This run uses the ASAP7 PDK with modified .lib files. The gates' delay, capacitance and power values were changed, so the results differ from those of the original ASAP7. The other PDK files (.lef, .gds, wire RC) are unchanged.

`src/rtl/fastclkdiv_seq.sv`:
```
// Sequencer for a single fastclkdiv down-counter. It runs the divider for a
// burst of N periods, or free-running when N is 0. A shadowed period register
// takes effect only at a reload, so the running period is never cut short.
module fastclkdiv_seq #(
    parameter int unsigned NBITS        = 9,
    parameter int unsigned NCNT_BITS    = 16,
    parameter int unsigned ZERO_HOLDOFF = 0
) (
    input  logic                 i_clk,
    input  logic                 i_rst,
    input  logic                 i_start,
    input  logic                 i_stop,
    input  logic [NCNT_BITS-1:0] i_nperiods,
    input  logic [NBITS-1:0]     i_period,
    input  logic                 i_period_wr,
    output logic                 o_div_en,
    output logic                 o_div_load,
    output logic [NBITS-1:0]     o_div_load_q,
    input  logic                 i_div_zero,
    output logic                 o_busy,
    output logic                 o_tick,
    output logic                 o_done,
    output logic [NCNT_BITS-1:0] o_periods_left
);

    typedef enum logic [1:0] {
        StIdle,
        StArm,
        StRun
    } state_e;

    localparam logic [2:0]           HoldoffInit = 3'(ZERO_HOLDOFF);
    localparam logic [NCNT_BITS-1:0] CntOne      = NCNT_BITS'(1);

    state_e                 state_q;
    logic [NBITS-1:0]       active_q;
    logic [NBITS-1:0]       shadow_q;
    logic                   pending_q;
    logic [NCNT_BITS-1:0]   left_q;
    logic                   finite_q;
    logic [2:0]             holdoff_q;
    logic                   tick_q;
    logic                   done_q;

    logic                   zero_ev;
    logic                   last_zero;
    logic                   load;

    // Zero events are masked while the divider may still show a stale zero after a load.
    always_comb begin
        zero_ev   = (state_q == StRun) && i_div_zero && (holdoff_q == 3'd0);
        last_zero = zero_ev && finite_q && (left_q == CntOne);
        // Reload on every non-final zero; stop (and reset) suppress any load.
        load      = !i_rst && !i_stop &&
                    ((state_q == StArm) || (zero_ev && !last_zero));
    end

    // Main FSM with its registered tick/done pulses and burst bookkeeping.
    always_ff @(posedge i_clk) begin
        if (i_rst) begin
            state_q   <= StIdle;
            left_q    <= '0;
            finite_q  <= 1'b0;
            holdoff_q <= 3'd0;
            tick_q    <= 1'b0;
            done_q    <= 1'b0;
        end else begin
            tick_q <= 1'b0;
            done_q <= 1'b0;
            unique case (state_q)
                StIdle: begin
                    if (i_start && !i_stop) begin
                        left_q   <= i_nperiods;
                        finite_q <= (i_nperiods != '0);
                        state_q  <= StArm;
                    end
                end
                StArm: begin
                    if (i_stop) begin
                        left_q  <= '0;
                        state_q <= StIdle;
                    end else begin
                        holdoff_q <= HoldoffInit;
                        state_q   <= StRun;
                    end
                end
                StRun: begin
                    if (i_stop) begin
                        left_q  <= '0;
                        state_q <= StIdle;
                    end else if (zero_ev) begin
                        tick_q <= 1'b1;
                        if (finite_q) begin
                            left_q <= left_q - CntOne;
                        end
                        if (last_zero) begin
                            done_q  <= 1'b1;
                            state_q <= StIdle;
                        end else begin
                            holdoff_q <= HoldoffInit;
                        end
                    end else if (holdoff_q != 3'd0) begin
                        holdoff_q <= holdoff_q - 3'd1;
                    end
                end
                default: state_q <= StIdle;
            endcase
        end
    end

    // Period registers: a write while busy is shadowed until the next reload.
    always_ff @(posedge i_clk) begin
        if (i_rst) begin
            active_q  <= '0;
            shadow_q  <= '0;
            pending_q <= 1'b0;
        end else begin
            // Reload consumes the old shadow first; a same-cycle write re-arms pending.
            if (load && pending_q) begin
                active_q  <= shadow_q;
                pending_q <= 1'b0;
            end
            if (i_period_wr) begin
                if (state_q == StIdle) begin
                    active_q  <= i_period;
                    pending_q <= 1'b0;
                end else begin
                    shadow_q  <= i_period;
                    pending_q <= 1'b1;
                end
            end
        end
    end

    // Output decode.
    always_comb begin
        o_div_en       = (state_q == StRun);
        o_div_load     = load;
        o_div_load_q   = pending_q ? shadow_q : active_q;
        o_busy         = (state_q != StIdle);
        o_tick         = tick_q;
        o_done         = done_q;
        o_periods_left = left_q;
    end

endmodule

```
`config.mk`:
```
export PLATFORM = asap7
export DESIGN_NAME = fastclkdiv_seq
export DESIGN_NICKNAME = d
export VERILOG_FILES = /design/src/rtl/fastclkdiv_seq.sv
export SDC_FILE = /design/constraint.sdc
export NUM_CORES = 1
export LEC_CHECK = 0
export ABC_AREA = 0
export ABC_CLOCK_PERIOD_IN_PS = 710
export BC_NLDM_LIB_FILES = /design/modified/asap7sc7p5t_AO_RVT_FF_nldm_211120.lib /design/modified/asap7sc7p5t_INVBUF_RVT_FF_nldm_220122.lib /design/modified/asap7sc7p5t_OA_RVT_FF_nldm_211120.lib /design/modified/asap7sc7p5t_SIMPLE_RVT_FF_nldm_211120.lib /design/modified/asap7sc7p5t_SEQ_RVT_FF_nldm_220123.lib
export BUFFER_PORTS_ARGS = -buffer_cell BUFx2_ASAP7_75t_R
export CAP_MARGIN = 0
export CORE_ASPECT_RATIO = 0.75
export CORE_MARGIN = 2.5
export CORE_UTILIZATION = 45
export CORNER = BC
export CTS_CLUSTER_DIAMETER = 25
export DETAILED_ROUTE_END_ITERATION = 8
export PLACE_DENSITY = 0.7
export SLEW_MARGIN = 15
export SYNTH_ARGS = -nofsm -noshare
export SYNTH_HDL_FRONTEND = slang
export SYNTH_SLANG_ARGS = --single-unit
```
`constraint.sdc`:
```
# times in ps, capacitances in fF
create_clock -name i_clk -period 710 [get_ports i_clk]
set_clock_uncertainty 5 [all_clocks]
set_input_delay 71 -clock i_clk [delete_from_list [all_inputs] [get_ports i_clk]]
set_output_delay 71 -clock i_clk [all_outputs]
set_load 5 [all_outputs]
```
`asap7_excerpts/config.mk`:
```
# From asap7/config.mk (excerpt)
# The design's config.mk overrides what is set with ?=.
export DONT_USE_CELLS          = *x1p*_ASAP7* *xp*_ASAP7*
export DONT_USE_CELLS          += SDF* ICG*
export IO_PLACER_H             ?= M4
export IO_PLACER_V             ?= M5
export MIN_ROUTING_LAYER       ?= M2
export MIN_CLK_ROUTING_LAYER   ?= M4
export MAX_ROUTING_LAYER       ?= M7
```
`asap7_excerpts/tech.lef`:
```
# From asap7/lef/asap7_tech_1x_201209.lef (excerpt)
LAYER M1
  TYPE ROUTING ;
  DIRECTION VERTICAL ;
  PITCH 0.036 ;
  WIDTH 0.018 ;
END M1
LAYER M2
  TYPE ROUTING ;
  DIRECTION HORIZONTAL ;
  WIDTH 0.018 ;
  PITCH 0.045 0.036 ;
END M2
LAYER M3
  TYPE ROUTING ;
  DIRECTION VERTICAL ;
  PITCH 0.036 ;
  WIDTH 0.018 ;
END M3
LAYER M4
  TYPE ROUTING ;
  DIRECTION HORIZONTAL ;
  PITCH 0.048 ;
  WIDTH 0.024 ;
END M4
LAYER M5
  TYPE ROUTING ;
  DIRECTION VERTICAL ;
  PITCH 0.048 ;
  WIDTH 0.024 ;
END M5
LAYER M6
  TYPE ROUTING ;
  DIRECTION HORIZONTAL ;
  PITCH 0.064 ;
  WIDTH 0.032 ;
END M6
LAYER M7
  TYPE ROUTING ;
  DIRECTION VERTICAL ;
  PITCH 0.064 ;
  WIDTH 0.032 ;
  TYPE ROUTING ;
  DIRECTION VERTICAL ;
END M7
# From asap7/lef/asap7sc7p5t_28_R_1x_220121a.lef (excerpt)
SITE asap7sc7p5t
  CLASS CORE ;
  SIZE 0.054 BY 0.270 ;
END asap7sc7p5t
```
`asap7_excerpts/setRC.tcl`:
```
# From asap7/setRC.tcl (excerpt)
# Resistance in kohm and capacitance in fF, per um of wire. Final timing uses extracted values instead.
set_layer_rc -layer M2 -resistance 4.62311E-02 -capacitance 1.84542E-01
set_layer_rc -layer M3 -resistance 3.63251E-02 -capacitance 1.53955E-01
set_layer_rc -layer M4 -resistance 2.03083E-02 -capacitance 1.89434E-01
set_layer_rc -layer M5 -resistance 1.93005E-02 -capacitance 1.71593E-01
set_layer_rc -layer M6 -resistance 1.18619E-02 -capacitance 1.76146E-01
set_layer_rc -layer M7 -resistance 1.25311E-02 -capacitance 1.47030E-01
set_wire_rc -signal -resistance 3.23151E-02 -capacitance 1.73323E-01
set_wire_rc -clock -resistance 5.13971E-02 -capacitance 1.44549E-01
```
`asap7_excerpts/modified/cells.lib`:
```
/* modified .lib: these are not the original PDK's values */
/* Excerpt of the modified library that the flow read. It holds, for a selection of cell families,
   the type with the most instances after synthesis. It also covers part of the worst setup path
   after layout. Delay tables are given for some arcs of that path, cut to the rows and columns near
   its slews and loads. Further tables are examples, with their first few index points only. Units
   and nominal conditions, the same in each file, are given once. Other cells, attributes and tables
   are omitted. */
/* /design/modified/asap7sc7p5t_AO_RVT_FF_nldm_211120.lib (modified) */
library (asap7sc7p5t_AO_RVT_FF_nldm_211120) {
  delay_model : table_lookup;
  capacitive_load_unit (1,ff);
  leakage_power_unit : "1pW";
  time_unit : "1ps";
  voltage_unit : "1V";
  nom_voltage : 0.77;
  lu_table_template (delay_template_7x7_x1) {
    variable_1 : input_net_transition;
    variable_2 : total_output_net_capacitance;
  }
  cell (AO21x1_ASAP7_75t_R) {
    area : 0.08748;
    leakage_power () {
      value : 175.512;
    }
    pin (Y) {
      direction : output;
      function : "(A1 * A2) + (B)";
      timing () {
        related_pin : "A1";
        timing_sense : positive_unate;
        timing_type : combinational;
        cell_rise (delay_template_7x7_x1) {
          index_1 ("5, 10");
          index_2 ("0.72, 1.44");
          values ( \
            "20.4271, 24.1955", \
            "21.8816, 25.6561" \
          );
        }
      }
    }
    pin (A1) {
      direction : input;
      capacitance : 0.75021;
    }
    pin (A2) {
      direction : input;
      capacitance : 0.767349;
    }
    pin (B) {
      direction : input;
      capacitance : 0.7677;
    }
  }
}
/* /design/modified/asap7sc7p5t_INVBUF_RVT_FF_nldm_220122.lib (modified) */
library (asap7sc7p5t_INVBUF_RVT_FF_nldm_211120) {
  lu_table_template (delay_template_7x7_x1) {
    variable_1 : input_net_transition;
    variable_2 : total_output_net_capacitance;
  }
  cell (BUFx2_ASAP7_75t_R) {
    area : 0.0729;
    leakage_power () {
      value : 163.52;
    }
    pin (Y) {
      direction : output;
      function : "A";
      timing () {
        related_pin : "A";
        timing_sense : positive_unate;
        timing_type : combinational;
        cell_fall (delay_template_7x7_x1) {
          index_1 ("40, 80");
          index_2 ("2.88, 5.76");
          values ( \
            "43.4529, 50.192", \
            "55.1568, 62.0815" \
          );
        }
      }
    }
    pin (A) {
      direction : input;
      capacitance : 0.582812;
    }
  }
  cell (INVx1_ASAP7_75t_R) {
    area : 0.04374;
    leakage_power () {
      value : 52.1859;
    }
    pin (Y) {
      direction : output;
      function : "!A";
      timing () {
        related_pin : "A";
        timing_sense : negative_unate;
        timing_type : combinational;
        cell_rise (delay_template_7x7_x1) {
          index_1 ("5, 10, 20");
          index_2 ("0.72, 1.44");
          values ( \
            "6.79544, 9.37931", \
            "8.72925, 11.5796", \
            "11.466, 15.2521" \
          );
        }
      }
    }
    pin (A) {
      direction : input;
      capacitance : 0.635856;
    }
  }
}
/* /design/modified/asap7sc7p5t_OA_RVT_FF_nldm_211120.lib (modified) */
library (asap7sc7p5t_OA_RVT_FF_nldm_211120) {
  lu_table_template (delay_template_7x7_x1) {
    variable_1 : input_net_transition;
    variable_2 : total_output_net_capacitance;
  }
  power_lut_template (power_template_7x7_x1) {
    variable_1 : input_transition_time;
    variable_2 : total_output_net_capacitance;
  }
  cell (OA211x2_ASAP7_75t_R) {
    area : 0.11664;
    leakage_power () {
      value : 154.917;
    }
    pin (Y) {
      direction : output;
      function : "(A1 * B * C) + (A2 * B * C)";
      internal_power () {
        related_pin : "C";
        when : "(!A1 * A2 * B)";
        rise_power (power_template_7x7_x1) {
          index_1 ("5, 10, 20");
          index_2 ("1.44, 2.88, 5.76");
          values ( \
            "0.287826, 0.295351, 0.306932", \
            "0.285157, 0.292427, 0.304108", \
            "0.281844, 0.287986, 0.291568" \
          );
        }
      }
    }
    pin (A1) {
      direction : input;
      capacitance : 0.687281;
    }
    pin (A2) {
      direction : input;
      capacitance : 0.724432;
    }
    pin (B) {
      direction : input;
      capacitance : 0.555012;
    }
    pin (C) {
      direction : input;
      capacitance : 0.568021;
    }
  }
  cell (OAI21x1_ASAP7_75t_R) {
    area : 0.11664;
    pin (Y) {
      direction : output;
      function : "(!A1 * !A2) + (!B)";
      timing () {
        related_pin : "A2";
        timing_sense : negative_unate;
        timing_type : combinational;
        cell_fall (delay_template_7x7_x1) {
          index_1 ("80, 160");
          index_2 ("1.44, 2.88");
          values ( \
            "24.0376, 31.7316", \
            "29.0981, 39.2608" \
          );
        }
      }
    }
    pin (A1) {
      direction : input;
      capacitance : 1.5738;
    }
    pin (A2) {
      direction : input;
      capacitance : 1.37023;
    }
    pin (B) {
      direction : input;
      capacitance : 1.75119;
    }
  }
}
/* /design/modified/asap7sc7p5t_SIMPLE_RVT_FF_nldm_211120.lib (modified) */
library (asap7sc7p5t_SIMPLE_RVT_FF_nldm_250407) {
  lu_table_template (delay_template_7x7) {
    variable_1 : input_net_transition;
    variable_2 : total_output_net_capacitance;
  }
  power_lut_template (power_template_7x7) {
    variable_1 : input_transition_time;
    variable_2 : total_output_net_capacitance;
  }
  cell (AND2x2_ASAP7_75t_R) {
    area : 0.08748;
    cell_leakage_power : 156.276;
    leakage_power () {
      value : 156.276;
    }
    pin (Y) {
      direction : output;
      function : "(A * B)";
    }
    pin (A) {
      direction : input;
      capacitance : 0.548561;
    }
    pin (B) {
      direction : input;
      capacitance : 0.559701;
    }
  }
  cell (AND3x1_ASAP7_75t_R) {
    area : 0.08748;
    pin (Y) {
      direction : output;
      function : "(A * B * C)";
      timing () {
        related_pin : "B";
        timing_sense : positive_unate;
        timing_type : combinational;
        cell_rise (delay_template_7x7) {
          index_1 ("40, 80, 160");
          index_2 ("1.44, 2.88, 5.76");
          values ( \
            "33.1987, 39.2692, 50.1375", \
            "38.5269, 44.652, 55.5361", \
            "46.1316, 52.5056, 63.4494" \
          );
        }
      }
    }
    pin (A) {
      direction : input;
      capacitance : 0.633722;
    }
    pin (B) {
      direction : input;
      capacitance : 0.594074;
    }
    pin (C) {
      direction : input;
      capacitance : 0.626054;
    }
  }
  cell (NAND2x1_ASAP7_75t_R) {
    area : 0.08748;
    cell_leakage_power : 92.739;
    leakage_power () {
      value : 92.739;
    }
    pin (Y) {
      direction : output;
      function : "(!A) + (!B)";
      timing () {
        related_pin : "A";
        timing_sense : negative_unate;
        timing_type : combinational;
        cell_rise (delay_template_7x7) {
          index_1 ("5, 10, 20");
          index_2 ("0.72, 1.44");
          values ( \
            "7.59984, 9.56206", \
            "9.2061, 11.18", \
            "12.0484, 14.3971" \
          );
        }
      }
      internal_power () {
        related_pin : "B";
        rise_power (power_template_7x7) {
          index_1 ("5, 10");
          index_2 ("0.72, 1.44");
          values ( \
            "0.271942, 0.29732", \
            "0.248027, 0.270045" \
          );
        }
      }
    }
    pin (A) {
      direction : input;
      capacitance : 0.981872;
    }
    pin (B) {
      direction : input;
      capacitance : 0.9833;
    }
  }
  cell (NOR2x1_ASAP7_75t_R) {
    area : 0.08748;
    cell_leakage_power : 108.26;
    leakage_power () {
      value : 108.26;
    }
    pin (Y) {
      direction : output;
      function : "(!A * !B)";
      timing () {
        related_pin : "A";
        timing_sense : negative_unate;
        timing_type : combinational;
        cell_rise (delay_template_7x7) {
          index_1 ("5, 10, 20");
          index_2 ("0.72, 1.44, 2.88");
          values ( \
            "6.24663, 7.9858, 11.3874", \
            "7.36866, 9.16334, 12.5819", \
            "8.8142, 10.9539, 14.7526" \
          );
        }
      }
    }
    pin (A) {
      direction : input;
      capacitance : 1.02407;
    }
    pin (B) {
      direction : input;
      capacitance : 1.03794;
    }
  }
  cell (OR3x1_ASAP7_75t_R) {
    area : 0.08748;
    cell_leakage_power : 160.903;
    leakage_power () {
      value : 160.903;
    }
    pin (Y) {
      direction : output;
      function : "(A) + (B) + (C)";
      timing () {
        related_pin : "A";
        timing_sense : positive_unate;
        timing_type : combinational;
        cell_rise (delay_template_7x7) {
          index_1 ("5, 10");
          index_2 ("0.72, 1.44, 2.88");
          values ( \
            "11.5832, 13.9967, 18.5203", \
            "13.215, 15.6315, 20.1638" \
          );
        }
      }
    }
    pin (A) {
      direction : input;
      capacitance : 0.817119;
    }
    pin (B) {
      direction : input;
      capacitance : 0.766484;
    }
    pin (C) {
      direction : input;
      capacitance : 0.807835;
    }
  }
  cell (XNOR2x2_ASAP7_75t_R) {
    area : 0.16038;
    cell_leakage_power : 206.849;
    leakage_power () {
      value : 206.849;
    }
    pin (Y) {
      direction : output;
      function : "(A * B) + (!A * !B)";
      timing () {
        related_pin : "A";
        timing_sense : non_unate;
        timing_type : combinational;
        cell_rise (delay_template_7x7) {
          index_1 ("5, 10, 20");
          index_2 ("1.44, 2.88, 5.76");
          values ( \
            "22.3941, 24.8429, 29.2394", \
            "23.642, 26.0966, 30.4886", \
            "25.8259, 28.2774, 32.6808" \
          );
        }
      }
    }
    pin (A) {
      direction : input;
      capacitance : 1.23375;
    }
    pin (B) {
      direction : input;
      capacitance : 1.15635;
    }
  }
}
/* /design/modified/asap7sc7p5t_SEQ_RVT_FF_nldm_220123.lib (modified) */
library (asap7sc7p5t_SEQ_RVT_FF_nldm_220123) {
  lu_table_template (delay_template_7x7) {
    variable_1 : input_net_transition;
    variable_2 : total_output_net_capacitance;
  }
  power_lut_template (passive_power_template_7x1) {
    variable_1 : input_transition_time;
  }
  cell (DFFHQNx1_ASAP7_75t_R) {
    area : 0.2916;
    leakage_power () {
      value : 223.033;
    }
    pin (QN) {
      direction : output;
      function : "IQN";
      timing () {
        related_pin : "CLK";
        timing_sense : non_unate;
        timing_type : rising_edge;
        cell_rise (delay_template_7x7) {
          index_1 ("10, 20, 40, 80");
          index_2 ("2.88, 5.76, 11.52");
          values ( \
            "43.6315, 52.6772, 68.4889", \
            "46.204, 55.2309, 71.0283", \
            "49.8769, 58.9027, 74.7", \
            "54.6534, 63.6807, 79.4678" \
          );
        }
      }
    }
    pin (CLK) {
      direction : input;
      capacitance : 0.589871;
      internal_power () {
        when : "(!D * !QN)";
        fall_power (passive_power_template_7x1) {
          index_1 ("5, 10, 20");
          values ( \
            "0.678842, 0.673363, 0.668486" \
          );
        }
      }
    }
    pin (D) {
      direction : input;
      capacitance : 0.702125;
    }
    ff (IQN,IQNN) {
      clocked_on : "CLK";
      next_state : "!D";
    }
  }
}
```
Results with the modified .lib:
# Yosys cells after proc, flatten, opt, wreduce, memory -nomap -nowiden
# Cells that the tools add are included.
# totals
reg_bits	43
elab_cells	81
# classes
add_sub_neg	2
n_eq_ne	12
muxes	27
n_bitwise	3
reduce_logical	28
# op_table
operator	count
16-bit 2-to-1 mux	5
16-bit case mux with 3 select lines	1
9-bit 2-to-1 mux	4
16-bit by 1-bit equality test with 1-bit output (second input constant)	1
16-bit nonzero test	1
16-bit by 1-bit subtractor with 16-bit output (second input constant)	1
3-bit 2-to-1 mux	5
2-bit 2-to-1 mux	5
5-bit AND reduction	2
1-bit logical AND	9
3-bit by 2-bit inequality test with 1-bit output (second input constant)	3
2-bit inequality test (second input constant)	4
2-bit case mux with 3 select lines	1
3-bit case mux with 2 select lines	1
2-bit nonzero test	3
3-bit nonzero test	2
1-bit 2-to-1 mux	5
2-bit AND reduction	2
4-bit OR reduction	1
1-bit zero test	3
3-bit zero test	1
3-bit by 1-bit inequality test with 1-bit output (second input constant)	1
3-bit inequality test (second input constant)	1
1-bit inverter	3
other kinds (7)	7

# Longest topological paths before layout
# logic_depth
word_depth	13
mapped_depth	9

# Worst setup path before layout
# No wires, ideal clock.
# synth_timing
kind	input port to flip-flop
from	in i_stop
to	reg left_q[15] (netlist: o_periods_left[15])
t_arrival_ps	313.1
required_time_ps	690.1
path_slack_ps	377.0
cell_stages	8
path_buffers	4
cell_sequence	BUFx3 OR3x1 BUFx6f OA211x2 BUFx12f BUFx6f AOI21x1 OA21x2
# synth_via
elab_chain_len	4
word_cells_on_any_way	9
classes_between	eq/ne (4); mux (2); reduce/logical (3)
# synth_rtl
element	line_no	source
start: declaration	12	input logic i_stop,
1-bit zero test	72	if (i_start && !i_stop) begin
1-bit logical AND	72	
2-bit inequality test (no source line)	-	
5-bit AND reduction (no source line)	-	
end signal: assignment	73	left_q <= i_nperiods;
end signal: assignment	94	left_q <= left_q - CntOne;
end: declaration	39	logic [NCNT_BITS-1:0] left_q;
# Several ways; a longest one is shown, not always the timed one.
# A chain may end at the register's enable or synchronous reset.

# Worst setup path in the final report
# layout_timing
from	reg left_q[10] (netlist: o_periods_left[10])
to	out o_div_load
# layout_via
elab_chain_len	6
# layout_rtl
element	line_no	source
16-bit by 1-bit equality test with 1-bit output	52	last_zero = zero_ev && finite_q && (left_q == CntOne);
1-bit logical AND	52	
1-bit zero test	55	((state_q == StArm) || (zero_ev && !last_zero));
1-bit logical AND	55	
1-bit logical OR	55	
1-bit logical AND	54	load = !i_rst && !i_stop &&
end: declaration	17	output logic o_div_load,
# No other way between the ends.

# Use of the excerpt's cells after synthesis
# synth_cells_by_type
lib_cell	count	total_area_um2
DFFHQNx1	43	12.539
INVx1	39	1.706
NAND2x1	34	2.974
AO21x1	33	2.887
OA211x2	29	3.383
BUFx2	15	1.094
AND2x2	11	0.962
NOR2x1	11	0.962
AND3x1	10	0.875
OAI21x1	8	0.933
OR3x1	8	0.700
XNOR2x2	1	0.160
types not in the excerpt (17)	81	9.433
total	323	38.608

# Slew, load and delay along the final worst setup path
# With extracted wires. A load is pins plus wire; the timer also models wire resistance, so a delay can differ from the table's value at that load.
# layout_launch
kind	flip-flop to output port
launch_clock_arrival_ps	76.0
# layout_arcs
lib_cell	pins	edges	input_wire_delay_ps	in_slew_ps	fanout	load_cap_fF	arc_delay_ps
DFFHQNx1	CLK->QN	rise->rise	0.0	33.1	7	5.78	57.2
AND3x1	B->Y	rise->rise	1.2	42.9	6	4.49	45.4
AND5x1	D->Y	rise->rise	0.7	43.1	1	1.14	45.9
AND4x1	D->Y	rise->rise	0.2	19.9	17	16.77	89.3
OAI21x1	A2->Y	rise->fall	4.0	145.9	2	2.60	35.9
BUFx2	A->Y	fall->fall	0.4	53.1	1	5.35	52.7
# layout_path_end
t_arrival_ps	409.7
required_time_ps	634.0
path_slack_ps	224.3

Results with the modified .lib:
==> run_results.csv <==
group,metric,value,unit
outcome,status,"completed",
power,power_leakage,0.0446,uW
cts,post-cts-setup-buffer-count,0,
finish,drive_gt1_share,36.0,%
detailed_routing,drt_iter0_markers,101,
global_route,grt_max_degree,29,
detailed_routing,drc,0,
global_route,grt.total_usage,5.18,%
synthesis,syn_area,38.6,sq um
sta,min_period,486,ps
finish,diodes,0,
sta,setup_viol,0,
sta,setup-tns-final,0,ps
synthesis,ys_seq_area_share,32.5,%
die,die-area,204,sq um
detailed_routing,vias_per_cell,7.35,
sta,worst_pin_slew,184,ps
synthesis,synth_cells,323,
finish,instances_no_fill,423,
die,core,80.4,sq um
power,p_per_area,5390,nW/um^2
finish,area_delta_synth_final,10.6,%
die,die_h,13.0,um
power,p_seq_share,42.4,%
sta,hold_viol,0,
detailed_routing,drt-m2-wl,351,um
job,cap_violations,0,
critical_path,critical_path_buf_inv_count,1,
critical_path,cp_slowest_cell,"AND4x1",
cts,htree_levels,2,
min_path,hold_class,"primary input to register",
detailed_routing,post_drt_wl_per_cell,2.13,um
synthesis,synth_fp_nets,354,
sta,slew_viol_final,0,
placed_design,gp_congestion,0.560,
detailed_routing,wl_m4,112,um
finish,final_common_cell,"BUFx2",
critical_path,path_delay_family,"simple AND/OR/NAND/NOR gates",
critical_path,crit_arrival,410,ps
sta,maxSlewHeadroom,42.6,%
cts,clock-sinks,43,
die,io_pins,61,
detailed_routing,wl_m3,370,um
critical_path,end_kind,"output port",
synthesis,yosysUniqueCellTypes,29,
critical_path,slowest_delay,89,ps
cts,cts-resized-gates,0,
power,combinationalPowerShare,31.9,%
die,start_util,48.0,%
detailed_routing,vias,3109,
cts,cts_tree,"built",
finish,final_cell_mix,"60 x BUFx2, 43 x DFFHQNx1, 39 x INVx1",
cts,worst_skew_pair.late_latency,77,ps
power,irDropWorstVdd,1.51,mV
sta,grt_setup_unrepaired,"no",
detailed_routing,highest_layer,"M5",
global_route,grt_pass1_vias,2716,
power,p_int,152,uW
placed_design,dpl.hpwl,672,um
sta,max_freq,2060,MHz
placed_design,place_inst,416,
critical_path,crit_fanout,17,
power,p_sw,78.3,uW
critical_path,crit_required,634,ps
cts,hold_buffers,0,
power,swShare,34.0,%
critical_path,path_cells,"AND3x1 -> AND5x1 -> AND4x1 -> OAI21x1 -> BUFx2",
global_route,grt_pass1_wl,1380,um
cts,cts_buffer_depth,2,
cts,numCtsBuffers,5,
detailed_routing,ant_nets,0,
cts,cts_root_buffer,"BUFx4",
die,die_w,15.7,um
die,num_rows,28,
critical_path,criticalPathCategory,"register to output port",
detailed_routing,firstDrtPassIters,3,
synthesis,ys_seq_elements,43,
finish,fin_nets,398,
global_route,gr-total-overflow,0,
detailed_routing,finalWirelength,901,um
sta,post-route-period-util,68.4,%
cts,clkTransAtPathRegs,33,ps
synthesis,dominantRegCellSynth,"DFFHQNx1",
power,p_clk_share,25.6,%
critical_path,cp-start-kind,"register",
synthesis,avgSynthCellArea,0.120,sq um
placed_design,portBuffers,60,
synthesis,synth-async-reset-ratio,0,%
synthesis,ys_warn_count,1,
-- metrics by stage --
stage	power, uW	util, %	area, sq um	hold WS (ps)	worst slack (ps)
after floorplan	162	-	38.6	39.6	377
after global placement	174	52.3	42.1	41.1	277
after detailed placement	174	52.3	42.1	41.7	272
after CTS	231	53.1	42.7	29.4	223
after global routing	237	53.1	42.7	28.2	212
final	230	53.1	42.7	31.5	224
-- cells in the mapped netlist, drive strengths merged (6+ instances only) --
cell type  count  share of area [%]
AND3          10                2.3
DFFHQN        43                 32
OA21          14                3.7
AND4           8                2.1
OAI21          8                2.4
BUF           25                7.1
OA211         29                8.8
NAND2         34                7.7
AND2          11                2.5
INV           40                4.6
AOI21         11                3.3
NOR2          11                2.5
OR4            6                1.6
OR3            8                1.8
AO32          17                5.1
AO21          33                7.5
OR2            6                1.4
-- metal layers --
metal / track usage (%) / vias to the layer above
M1: - / 1231
M2: 11.8 / 1631
M3: 8.60 / 187
M4: 2.71 / 60
M5: 2.40 / 0
M6: 0 / 0
M7: 0 / -
-- worst register-to-register path, delay by kind of cell, from the launching register on --
family,cells,stage delay [ps]
buf+inv,1,14
flops,1,69
simple gates,2,153
compound gates,2,172
-- cell type report --
type                    count  area [sq um]
repair buffers             62          4.55
fillers                   475          37.7
clock buffers               5         0.510
well taps                  56          1.63
multi-input cells         215          21.6
inverters                  40          1.78
flip-flops and latches     43          12.5
clock inverters             2         0.131
-- cells by family (layout without fill, tap and decap cells) --
logic type | Yosys count | count (layout) | synth area share (%)
xor gates and xnor gates | 1 | 1 | 0.415
buffers and inverters | 65 | 109 | 11.7
and+or+nand+nor | 98 | 98 | 23.1
AOI/OAI and AO/OA | 116 | 116 | 32.4
DFF | 43 | 43 | 32.5
-- flip-flops by register name, summed over array words and instances, names as in the netlist --
signal          count
state_q             2
holdoff_q           3
o_done              1
o_periods_left     16
o_tick              1
shadow_q            9
pending_q           1
active_q            9
finite_q            1
-- path summary, 6_finish.rpt --
kind / to / cells after the start / from / slack [ps]
setup / recovery: o_div_load / 5 / o_periods_left[10]$_SDFFE_PP0P_ / 224
hold / removal: shadow_q[2]$_SDFFE_PP0P_ / 2 / i_period[2] / 32
setup reg to reg: o_periods_left[12]$_SDFFE_PP0P_ / 5 / state_q[0]$_SDFFE_PP0P_ / 295
hold reg to reg: holdoff_q[2]$_SDFFE_PP0P_ / 1 / holdoff_q[2]$_SDFFE_PP0P_ / 43
-- power by group through the flow --
| stage | clock network (uW) | logic [uW] | registers (uW) |
|---|---|---|---|
| finish | 59.0 | 73.4 | 97.7 |
| global route | 62.3 | 76.2 | 98.1 |
| CTS | 59.9 | 73.5 | 97.6 |
| detailed placement | 0 | 73.4 | 101 |
| global placement | 0 | 73.1 | 101 |
| floorplan | 0 | 62.5 | 99.4 |
(Power assumes the default switching activity.)
